`src/rtl/demux_1_to_2_16_bit_buffered_pkg.sv`:
```
// rtl/demux_1_to_2_16_bit_buffered_pkg.sv - shared constants and buffer state encoding
package demux_1_to_2_16_bit_buffered_pkg;

    localparam int DATA_WIDTH = 16;
    localparam int BUF_DEPTH  = 2;

    typedef enum logic [1:0] {
        EMPTY = 2'b00,
        ONE   = 2'b01,
        FULL  = 2'b10
    } buf_state_e;

endpackage

```
`src/rtl/demux_1_to_2_16_bit_buffered_fifo.sv`:
```
// rtl/demux_1_to_2_16_bit_buffered_fifo.sv - two-entry FIFO with registered head output
module fifo_2_entry_16_bit
    import demux_1_to_2_16_bit_buffered_pkg::*;
#(
    parameter int WIDTH = DATA_WIDTH,
    parameter int DEPTH = BUF_DEPTH
) (
    input  logic             clk,
    input  logic             rst,
    input  logic             push,
    input  logic             pop,
    input  logic [WIDTH-1:0] din,
    output logic [WIDTH-1:0] dout,
    output logic             empty,
    output logic             full
);

    buf_state_e       state_q, state_d;
    logic             wr_ptr_q, wr_ptr_d;
    logic             rd_ptr_q, rd_ptr_d;
    logic [WIDTH-1:0] dout_q, dout_d;
    logic [WIDTH-1:0] mem_q [DEPTH];
    logic             do_push;
    logic             do_pop;

    assign do_push = push && (state_q != FULL);
    assign do_pop  = pop && (state_q != EMPTY);
    assign empty   = (state_q == EMPTY);
    assign full    = (state_q == FULL);
    assign dout    = dout_q;

    // dout_d tracks the head the buffer will hold after this edge, so dout stays a pure register
    always_comb begin
        state_d  = state_q;
        dout_d   = dout_q;
        wr_ptr_d = wr_ptr_q ^ do_push;
        rd_ptr_d = rd_ptr_q ^ do_pop;
        case (state_q)
            EMPTY: begin
                if (do_push) begin
                    state_d = ONE;
                    dout_d  = din;
                end
            end
            ONE: begin
                if (do_push && !do_pop) begin
                    state_d = FULL;
                end else if (do_pop && !do_push) begin
                    state_d = EMPTY;
                    dout_d  = '0;
                end else if (do_push && do_pop) begin
                    dout_d  = din;
                end
            end
            FULL: begin
                if (do_pop) begin
                    state_d = ONE;
                    dout_d  = mem_q[~rd_ptr_q];
                end
            end
            default: begin
                state_d = EMPTY;
                dout_d  = '0;
            end
        endcase
    end

    always_ff @(posedge clk) begin
        if (rst) begin
            state_q  <= EMPTY;
            wr_ptr_q <= 1'b0;
            rd_ptr_q <= 1'b0;
            dout_q   <= '0;
        end else begin
            state_q  <= state_d;
            wr_ptr_q <= wr_ptr_d;
            rd_ptr_q <= rd_ptr_d;
            dout_q   <= dout_d;
        end
    end

    // Storage is deliberately left out of reset; state and pointers alone define contents
    always_ff @(posedge clk) begin
        if (do_push) begin
            mem_q[wr_ptr_q] <= din;
        end
    end

endmodule

```
`src/rtl/demux_1_to_2_16_bit_buffered.sv`:
```
// rtl/demux_1_to_2_16_bit_buffered.sv - 1-to-2 demux feeding two independent 2-entry buffers
module demux_1_to_2_16_bit_buffered
    import demux_1_to_2_16_bit_buffered_pkg::*;
#(
    parameter int WIDTH = DATA_WIDTH,
    parameter int DEPTH = BUF_DEPTH
) (
    input  logic             CLK,
    input  logic             RST,
    input  logic             S,
    input  logic [WIDTH-1:0] D,
    input  logic             D_VALID,
    output logic             D_READY,
    output logic [WIDTH-1:0] Y0,
    output logic             Y0_VALID,
    input  logic             Y0_READY,
    output logic [WIDTH-1:0] Y1,
    output logic             Y1_VALID,
    input  logic             Y1_READY
);

    logic empty0, full0, empty1, full1;
    logic push0, push1, pop0, pop1;

    // Ready reflects only the selected buffer so a full idle side never blocks the other
    assign D_READY  = S ? !full1 : !full0;
    assign push0    = D_VALID && D_READY && !S;
    assign push1    = D_VALID && D_READY && S;
    assign Y0_VALID = !empty0;
    assign Y1_VALID = !empty1;
    assign pop0     = Y0_VALID && Y0_READY;
    assign pop1     = Y1_VALID && Y1_READY;

    fifo_2_entry_16_bit #(.WIDTH(WIDTH), .DEPTH(DEPTH)) u_buf0 (
        .clk   (CLK),
        .rst   (RST),
        .push  (push0),
        .pop   (pop0),
        .din   (D),
        .dout  (Y0),
        .empty (empty0),
        .full  (full0)
    );

    fifo_2_entry_16_bit #(.WIDTH(WIDTH), .DEPTH(DEPTH)) u_buf1 (
        .clk   (CLK),
        .rst   (RST),
        .push  (push1),
        .pop   (pop1),
        .din   (D),
        .dout  (Y1),
        .empty (empty1),
        .full  (full1)
    );

endmodule

```
`config.mk`:
```
export PLATFORM = ihp-sg13g2
export DESIGN_NAME = demux_1_to_2_16_bit_buffered
export DESIGN_NICKNAME = d
export VERILOG_FILES = /design/src/rtl/demux_1_to_2_16_bit_buffered_pkg.sv /design/src/rtl/demux_1_to_2_16_bit_buffered_fifo.sv /design/src/rtl/demux_1_to_2_16_bit_buffered.sv
export SDC_FILE = /design/constraint.sdc
export NUM_CORES = 1
export LEC_CHECK = 0
export BUFFER_PORTS_ARGS = -buffer_cell sg13g2_buf_4
export CAP_MARGIN = 20
export CORE_MARGIN = 35
export CORE_UTILIZATION = 55
export DETAILED_ROUTE_END_ITERATION = 10
export PLACE_DENSITY = 0.78
export SLEW_MARGIN = 30
export SYNTH_ARGS = -nofsm -noshare
export SYNTH_HDL_FRONTEND = slang
export SYNTH_HIERARCHICAL = 1
export SYNTH_SLANG_ARGS = --single-unit
```
`constraint.sdc`:
```
create_clock -name CLK -period 2.08 [get_ports CLK]
set_input_delay 0.208 -clock CLK [delete_from_list [all_inputs] [get_ports CLK]]
set_output_delay 0.208 -clock CLK [all_outputs]
set_load 0.005 [all_outputs]
```
==> impl_metrics.tcl, run 1 <==
set metrics [dict create \
    status "complete, but fails checks" \
    violations "fanout limit" \
    maxCapViolCount 0 \
    synth.distinct_cells 26 \
    drive_gt1_share_pct 14.3 \
    clockBufferDepth 2 \
    dpl_cell_area_sq_um 10200 \
    postRouteAntennaNets 0 \
    antenna_cells 0 \
    tightestPinTransition_ns 0.379 \
    timing.fmax_mhz 557 \
    synth-main-ff-cell "dfrbpq_1" \
    rsz0062_at_grt "false" \
    stdcell_area_sq_um 10600 \
    clock_latency_ns 0.34 \
    final_cell_mix "dfrbpq_1, tiehi, mux2_1, buf_4, a21oi_1" \
    start_kind "flip-flop" \
    crit_path_max_fanout 8 \
    period_share_pct 86.3 \
    cts_hold_buf 0 \
    core_sq_um 15300 \
    ys_ff_latch 104 \
    reg2reg_slack_ns 0.29 \
    track_usage_pct 5.34 \
    setup_violations 0 \
    netlist.area_leader.share_pct 58.0 \
    cts.sinks 104 \
    grt_pass1_vias 3478 \
    synthTopCellsByArea "dfrbpq_1, mux2_1, a22oi_1" \
    io_buffers 56 \
    fin_setup_tns_ns 0 \
    postSynthCellCount 386 \
    hold_viol_final 0 \
    drt-pass1-iter-count 4 \
    synth_xor_area_share_pct 0.661 \
    numCtsBuffers 17 \
    dieArea_sq_um 38600 \
    grt_max_degree 17 \
    fillCellCount 705 \
    dp_hpwl_microns 12200 \
    synth_comb_area_leader "multiplexers" \
    drv_fanout 1 \
    route.vias.total 3248 \
    nWellTaps 0 \
    yosys.area.top_type "dfrbpq_1" \
    relSlewSlack_pct 84.9 \
    netlist_area_sq_um 8790 \
    cp-end-kind "flip-flop" \
    min_period_ns 1.79 \
    crit_type "flip-flop to flip-flop" \
    cts-root-buf "buf_4" \
    hold_class "input pin to flip-flop" \
    dp_cells 550 \
    synth_compound_area_share_pct 12.1 \
    yosys.area_share.simple_pct 3.28 \
    synthMuxAreaShare_pct 20.2 \
    yosysSeqAreaShare_pct 58.0 \
    grt_pass1_wl_microns 23900 \
    ctsResizeCount 0 \
    htree_levels 4 \
    multiInputGateArea_sq_um 3190 \
    cts_tree "done" \
    wl_per_cell_microns 27.4 \
    drc 0 \
    total_power_mw 5.07 \
    r2r_end "u_buf0/dout[0]" \
    rr_worst_depth 8 \
    whs_path_depth 2 \
    nNetsFinal 591 \
    p_per_area_nw_per_um2 479 \
    via_per_inst 5.65 \
    clk_pin_slew_worst_paths_ns 0.04 \
    ios 57 \
    vdd_drop_max_mv 4.36 \
    place_congestion 0.492 \
    r2r-start "u_buf0/state_q[1]" \
    worst_clock_skew_ns 0.00322 \
    min_to "u_buf1/mem_q[0][11]" \
    crit_arrival_ns 2.00 \
    seqCellArea_sq_um 5090 \
    syn_to_final_growth_pct 20.6 \
    overflow 0 \
    hp-start "D[11]" \
    rows 32 \
    ys_warn_count 5 \
    die_x_microns 196 \
    layout.cells.non_filler 575 \
    synth.avg_cell_area_sq_um 22.8 \
    start_util_pct 57.6 \
    antenna_found_initial 0 \
    drt_wl_total_microns 15700 \
    drtIter0Drc 114 \
    cp.required_ns 2.29 \
    cts_setup_buffers 0 \
    drv_slew 0 \
    dieHeight_microns 196 \
    p_leak_nw 362 \
]
power by group:
part	total [mW]	internal (mW)	switching (mW)
logic	0.656	0.400	0.256
registers	3.35	3.21	0.141
clock network	1.07	0.592	0.472
total	5.07	4.20	0.869
logic make-up (layout without fill, tap and decap cells):
group	count (synthesis)	count (layout)
compound gates	109	109
flops	104	104
mux	98	98
buf+inv	38	125
simple gates	31	31
xor+xnor	4	4
other cells	2	104
cell usage after synthesis (4+ instances only):
library cell and count:
dfrbpq_1 104, nor2b_1 6, a21oi_1 40, o21ai_1 32
buf_2 10, inv_1 8, or2_1 4, buf_8 8
buf_1 8, a22oi_1 34, nand2b_1 4, mux2_1 98
nor2_1 6
area by class of cell:
cell class	instances	area share [%]
Sequential cell	104	48.1
Multi-Input combinational cell	242	30.1
Clock buffer	17	3.70
Inverter	10	0.582
Timing Repair Buffer	90	10.0
Tie cell	104	7.12
Clock inverter	8	0.411
sequential cells by signal, indices dropped and copies added (netlist names):
register	count
u_buf0/rd_ptr_q	1
u_buf0/dout	16
u_buf1/rd_ptr_q	1
u_buf1/mem_q	32
u_buf1/dout	16
u_buf0/wr_ptr_q	1
u_buf1/state_q	2
u_buf0/mem_q	32
u_buf0/state_q	2
u_buf1/wr_ptr_q	1
worst max-delay path by stage:
stage                                  from              to  slack (ns)  depth (start not counted)
final                     u_buf0/state_q[1]  u_buf0/dout[0]        0.29                          8
after global routing      u_buf0/state_q[1]  u_buf0/dout[0]        0.16                          8
after CTS                 u_buf0/state_q[1]  u_buf0/dout[0]        0.32                          8
after detailed placement  u_buf0/state_q[1]  u_buf0/dout[0]        0.33                          8
after global placement    u_buf0/state_q[1]  u_buf0/dout[2]        0.53                          8
after floorplan           u_buf0/state_q[1]  u_buf0/dout[0]        0.63                          9
layer usage:
layer / wire length, microns / vias up / share of wire, % / track usage (%)
Metal1: - / 1750 / - / -
Metal2: 8560 / 1458 / 54 / 13.3
Metal3: 7010 / 40 / 45 / 8.55
Metal4: 162 / 0 / 1.0 / 0
Metal5: 0 / - / 0 / 0
through the flow:
stage / utilization (%) / hold slack (ns) / worst slack (ns)
2_1_floorplan: - / 0.261 / 0.627
3_3_place_gp: 66.6 / 0.300 / 0.527
3_5_place_dp: 66.6 / 0.304 / 0.334
4_1_cts: 69.4 / 0.0668 / 0.315
5_1_grt: 69.4 / 0.0605 / 0.156
6_report: 69.4 / 0.0789 / 0.286
worst max-delay path: stages (launching register included):
cell and delay [ns]:
dfrbpq_1 0.24, nor2b_2 0.16, nor3_1 0.35, inv_1 0.09, a22oi_1 0.24, buf_1 0.20, buf_1 0.19, o21ai_1 0.10
a21oi_1 0.10
(Power assumes the default switching activity.)
==> run 2, diff against run 1 <==
--- a/config.mk
+++ b/config.mk
@@ -5,12 +5,13 @@
 export SDC_FILE = /design/constraint.sdc
 export NUM_CORES = 1
 export LEC_CHECK = 0
+export ABC_AREA = 1
 export BUFFER_PORTS_ARGS = -buffer_cell sg13g2_buf_4
 export CAP_MARGIN = 20
 export CORE_MARGIN = 35
 export CORE_UTILIZATION = 55
 export DETAILED_ROUTE_END_ITERATION = 10
-export PLACE_DENSITY = 0.78
+export PLACE_DENSITY = 0.77
 export SLEW_MARGIN = 30
 export SYNTH_ARGS = -nofsm -noshare
 export SYNTH_HDL_FRONTEND = slang
==> impl_metrics.tcl, run 2 <==
set metrics [dict create \
    status "complete, but fails checks" \
    violations "fanout limit" \
    hold_class "input pin to flip-flop" \
    netSwitchingFraction_pct 21.6 \
    overflow 0 \
    drtIter0Drc 179 \
    dp_hpwl_microns 14400 \
    antenna_cells 0 \
    synth.distinct_cells 23 \
    tightestPinTransition_ns 0.352 \
    p_per_area_nw_per_um2 464 \
    drv_slew 0 \
    cp.required_ns 2.31 \
    ctsResizeCount 0 \
    ys_ff_latch 104 \
    nNetsFinal 937 \
    wl_metal4_microns 408 \
    maxCapViolCount 0 \
    drv_fanout 1 \
    synth-main-ff-cell "dfrbpq_1" \
    postRouteAntennaNets 0 \
    stdcell_area_sq_um 12100 \
    fillCellCount 961 \
    cp-end-kind "flip-flop" \
    relSlewSlack_pct 86.0 \
    io_buffers 56 \
    ios 57 \
    yosys.area.top_type "dfrbpq_1" \
    vdd_drop_max_mv 7.54 \
    worst_clock_skew_ns 0.00470 \
    clockBufferDepth 2 \
    drt-metal2-wl_microns 10400 \
    via_per_inst 4.94 \
    period_share_pct 69.2 \
    switching_power_mw 1.21 \
    multiInputGateArea_sq_um 3990 \
    p_leak_nw 435 \
    grt_max_degree 17 \
    cts_hold_buf 0 \
    ys_warn_count 5 \
    yosysSeqAreaShare_pct 49.1 \
    cts_tree "done" \
    layout.cells.non_filler 921 \
    min_period_ns 1.44 \
    dpl_cell_area_sq_um 11700 \
    clockPowerShare_pct 19.3 \
    p_int_mw 4.40 \
    netlist.area_leader.share_pct 49.1 \
    syn_to_final_growth_pct 16.7 \
    crit_path_max_fanout 8 \
    timing.fmax_mhz 695 \
    dp_cells 896 \
    clock_latency_ns 0.34 \
    p_comb_share_pct 19.3 \
    crit_type "flip-flop to flip-flop" \
    drive_gt1_share_pct 17.7 \
    core_sq_um 18200 \
    nWellTaps 0 \
    route.vias.total 4550 \
    rr_worst_depth 10 \
    cts_setup_buffers 0 \
    rsz0062_at_grt "false" \
    yosysMostFrequentCell "nand2_1" \
    grt_pass1_vias 4626 \
    drt_wl_total_microns 17500 \
    netlist_area_sq_um 10400 \
    drt-pass1-iter-count 5 \
    htree_levels 4 \
    synthTopCellsByCount "nand2_1, dfrbpq_1, inv_1" \
    metal3_length_microns 6720 \
    routed.top_layer "Metal5" \
    postSynthCellCount 725 \
    synth.avg_cell_area_sq_um 14.3 \
    crit_arrival_ns 1.67 \
    start_util_pct 57.1 \
    antenna_found_initial 0 \
    track_usage_pct 5.61 \
    synthTopCellsByArea "dfrbpq_1, nand2_1, nor2_1" \
    final_cell_mix "nand2_1, inv_1, dfrbpq_1, tiehi, nor2_1" \
    hold_viol_final 0 \
    setup_violations 0 \
    drc 0 \
    cts.sinks 104 \
    die_x_microns 207 \
    seqCellArea_sq_um 5090 \
    wl_per_cell_microns 19.0 \
    place_congestion 0.509 \
    numCtsBuffers 17 \
    final_common_cell "nand2_1" \
    sequentialPowerShare_pct 61.4 \
    start_kind "flip-flop" \
    grt_pass1_wl_microns 28200 \
    reg_top3 "u_buf0/mem_q: 32 flops, u_buf1/mem_q: 32 flops" \
    cts-root-buf "buf_4" \
    clk_pin_slew_worst_paths_ns 0.04 \
    whs_path_depth 2 \
    dieHeight_microns 207 \
    fin_setup_tns_ns 0 \
    rows 35 \
    dieArea_sq_um 43000 \
]
run 2: changes by cell type after synthesis, sizes merged, moves of 4 or more:
| cell | before | now |
|---|---|---|
| a21oi | 43 | 10 |
| a22oi | 34 | 0 |
| buf | 28 | 32 |
| inv | 10 | 118 |
| mux2 | 98 | 0 |
| nand2 | 2 | 201 |
| nand2b | 4 | 32 |
| nand3 | 0 | 42 |
| nor2 | 6 | 105 |
| nor2b | 8 | 4 |
| o21ai | 32 | 68 |
| or2 | 4 | 0 |
run 2: kinds of logic after synthesis:
kind of cell | count (synthesis) | synth area share, %
flops | 104 | 49.1
other cells | 2 | 0.140
buf+inv | 150 | 12.3
simple gates | 391 | 31.5
compound gates | 78 | 6.92
run 2: power by group through the flow:
stage / registers, mW / logic, mW / clock network, mW
after floorplan: 3.44 / 0.780 / 0
after global placement: 3.47 / 1.07 / 0
after detailed placement: 3.48 / 1.09 / 0
after CTS: 3.45 / 1.10 / 1.11
after global routing: 3.48 / 1.24 / 1.18
final: 3.45 / 1.08 / 1.08
run 2: path summary, 6_finish.rpt:
kind | start | slack, ns | to
setup / recovery | u_buf1/state_q[0] | 0.64 | u_buf1/dout[0]
hold / removal | RST | 0.04 | u_buf1/state_q[1]
setup reg to reg | u_buf1/state_q[0] | 0.64 | u_buf1/dout[0]
hold reg to reg | u_buf1/mem_q[0][14] | 0.29 | u_buf1/mem_q[0][14]
run 2: critical path, cell delays in order, from the launching register on:
cell and delay (ns):
dfrbpq_1 0.26, nor2_2 0.12, nor2b_1 0.17, inv_2 0.08, nand3_1 0.09, nand2_1 0.08, nor2b_2 0.14, buf_1 0.19
nand2_1 0.08, nor2_1 0.08, nor2_1 0.04
run 2: layer usage:
layer / global-route usage, % / vias to the layer above
Metal3: 7.87 / 78
Metal4: 0.0307 / 2
Metal5: 0 / -
Metal1: - / 2561
Metal2: 15.4 / 1909
run 2: cell type report:
type / instances / share of cell area (%)
repair buffers: 101 / 9.44
clock inverters: 8 / 0.359
inverters: 118 / 5.74
clock buffers: 17 / 3.24
multi-input cells: 469 / 32.9
flip-flops and latches: 104 / 42.1
tie cells: 104 / 6.23
run 2: through the flow:
| step | util (%) | setup slack (ns) | power [mW] | hold WS (ns) |
|---|---|---|---|---|
| CTS | 66.7 | 0.632 | 5.67 | 0.0189 |
| finish | 66.7 | 0.640 | 5.62 | 0.0401 |
| global route | 66.7 | 0.516 | 5.90 | 0.00764 |
| floorplan | - | 0.798 | 4.22 | 0.261 |
| detailed placement | 64.3 | 0.654 | 4.57 | 0.279 |
| global placement | 64.3 | 0.706 | 4.53 | 0.276 |
==> run 3, diff against run 2 <==
==> constraint.sdc (replaced) <==
create_clock -name CLK -period 1.46 [get_ports CLK]
set_input_delay 0.146 -clock CLK [delete_from_list [all_inputs] [get_ports CLK]]
set_output_delay 0.146 -clock CLK [all_outputs]
set_load 0.005 [all_outputs]
==> impl_metrics.tcl, run 3 (synthesis results as in run 2) <==
set metrics [dict create \
    nNetsFinal 961 \
    layout.cells.non_filler 945 \
    dp_hpwl_microns 14700 \
    drtIter0Drc 214 \
    r2r-start "u_buf1/state_q[1]" \
    drt_wl_total_microns 18100 \
    place_congestion 0.508 \
    reg_top3 "u_buf0/mem_q: 32 flops, u_buf1/mem_q: 32 flops" \
    cp-end-kind "flip-flop" \
    min_period_ns 1.35 \
    period_share_pct 92.4 \
    numCtsBuffers 17 \
    crit_type "flip-flop to flip-flop" \
    slowest_delay_ns 0.24 \
    status "complete, but fails checks" \
    overflow 0 \
    crit_arrival_ns 1.58 \
    worst_clock_skew_ns 0.00387 \
    drive_gt1_share_pct 18.8 \
    critPathSlowestCell "dfrbpq_1" \
    hold_viol_final 0 \
    hp-start "S" \
    path_cells "inv_8, nor2_2, inv_4, nand2_2, nor2_2, inv_2, nand2_2, nand2_1, nor2b_2, buf_1, nand2_1, nor2_1, nor2_1" \
    fin_setup_tns_ns 0 \
    nWellTaps 0 \
    vdd_drop_max_mv 44.1 \
    p_per_area_nw_per_um2 643 \
    worst-path-buf-inv 4 \
    htree_levels 4 \
    relSlewSlack_pct 91.1 \
    maxCapViolCount 0 \
    hold_class "input pin to flip-flop" \
    clockBufferDepth 2 \
    grt_max_degree 17 \
    die_x_microns 207 \
    cts_tree "done" \
    rows 35 \
    dieArea_sq_um 43000 \
    tightestPinTransition_ns 0.223 \
    start_util_pct 57.1 \
    crit_path_max_fanout 6 \
    startpoint "u_buf1/state_q[1]" \
    cpLargestDelayFamily "simple AND/OR/NAND/NOR gates" \
    via_per_inst 4.95 \
    fillCellCount 910 \
    setup_violations 0 \
    io_buffers 56 \
    clock_latency_ns 0.34 \
    cp.required_ns 1.69 \
    grt_pass1_wl_microns 29500 \
    dieHeight_microns 207 \
    drc 0 \
    antenna_found_initial 0 \
    core_sq_um 18200 \
    syn_to_final_growth_pct 20.5 \
    drt-pass1-iter-count 5 \
    cts.sinks 104 \
    antenna_cells 0 \
    cts-root-buf "buf_4" \
    clk_pin_slew_worst_paths_ns 0.04 \
    ios 57 \
    rsz0062_at_grt "false" \
    violations "fanout limit" \
    track_usage_pct 5.83 \
    postRouteAntennaNets 0 \
    wl_per_cell_microns 19.1 \
    dp_cells 903 \
    final_common_cell "nand2_1" \
    drv_slew 0 \
    final_cell_mix "nand2_1, inv_1, tiehi, dfrbpq_1, nor2_1" \
    drv_fanout 1 \
    timing.fmax_mhz 741 \
    cts_setup_buffers 0 \
    start_kind "flip-flop" \
    p_leak_nw 424 \
    grt_pass1_vias 4822 \
    route.vias.total 4676 \
]
[run 3: repair_timing]
action	CTS	global route
resized for setup	0	7
endpoints found under the hold margin	38	0
hold buffers	17	0
endpoints found under the setup margin	0	38
[run 3: worst paths after layout]
path	end	slack, ns	depth (start not counted)
max	u_buf1/dout[7]	0.11	13
max reg2reg	u_buf1/dout[7]	0.11	13
min reg2reg	u_buf1/mem_q[0][8]	0.29	2
min	u_buf0/wr_ptr_q	0.11	4
[run 3: through the flow]
stage	utilization (%)	hold slack, ns	power [mW]	worst slack, ns	instance area (sq um)
floorplan	-	0.199	6.02	0.178	11100
global placement	64.8	0.277	6.47	0.145	11800
detailed placement	64.8	0.279	6.53	0.0427	11800
CTS	68.8	0.0786	8.12	0.0150	12500
global route	68.9	0.0793	8.47	0.00162	12500
finish	68.9	0.106	8.04	0.110	12500
[run 3: tightest hold or removal path: stages]
cell and delay (ns):
buf_4 0.08, nor3_2 0.06, a21oi_1 0.10, nor3_2 0.03
[run 3: area by class of cell]
cell class                      instances  area, sq um  area share [%]
Sequential cell                       104         5100            40.8
Multi-Input combinational cell        469         3990            31.9
Timing Repair Buffer                  125         1530            12.2
Tie cell                              104          755            6.04
Inverter                              118          695            5.56
Clock buffer                           17          392            3.13
Clock inverter                          8         43.5           0.348
[run 3: per-layer routing]
layer | track usage, % | wire length, microns | up-vias
Metal3 | 8.01 | 6760 | 129
Metal4 | 0.133 | 722 | 0
Metal2 | 16.1 | 10600 | 1938
Metal5 | 0 | 0 | -
Metal1 | - | - | 2609
[run 3: power breakdown]
part	internal, mW	switching (mW)
Combinational	0.748	0.845
Sequential	4.72	0.193
Clock	0.844	0.692
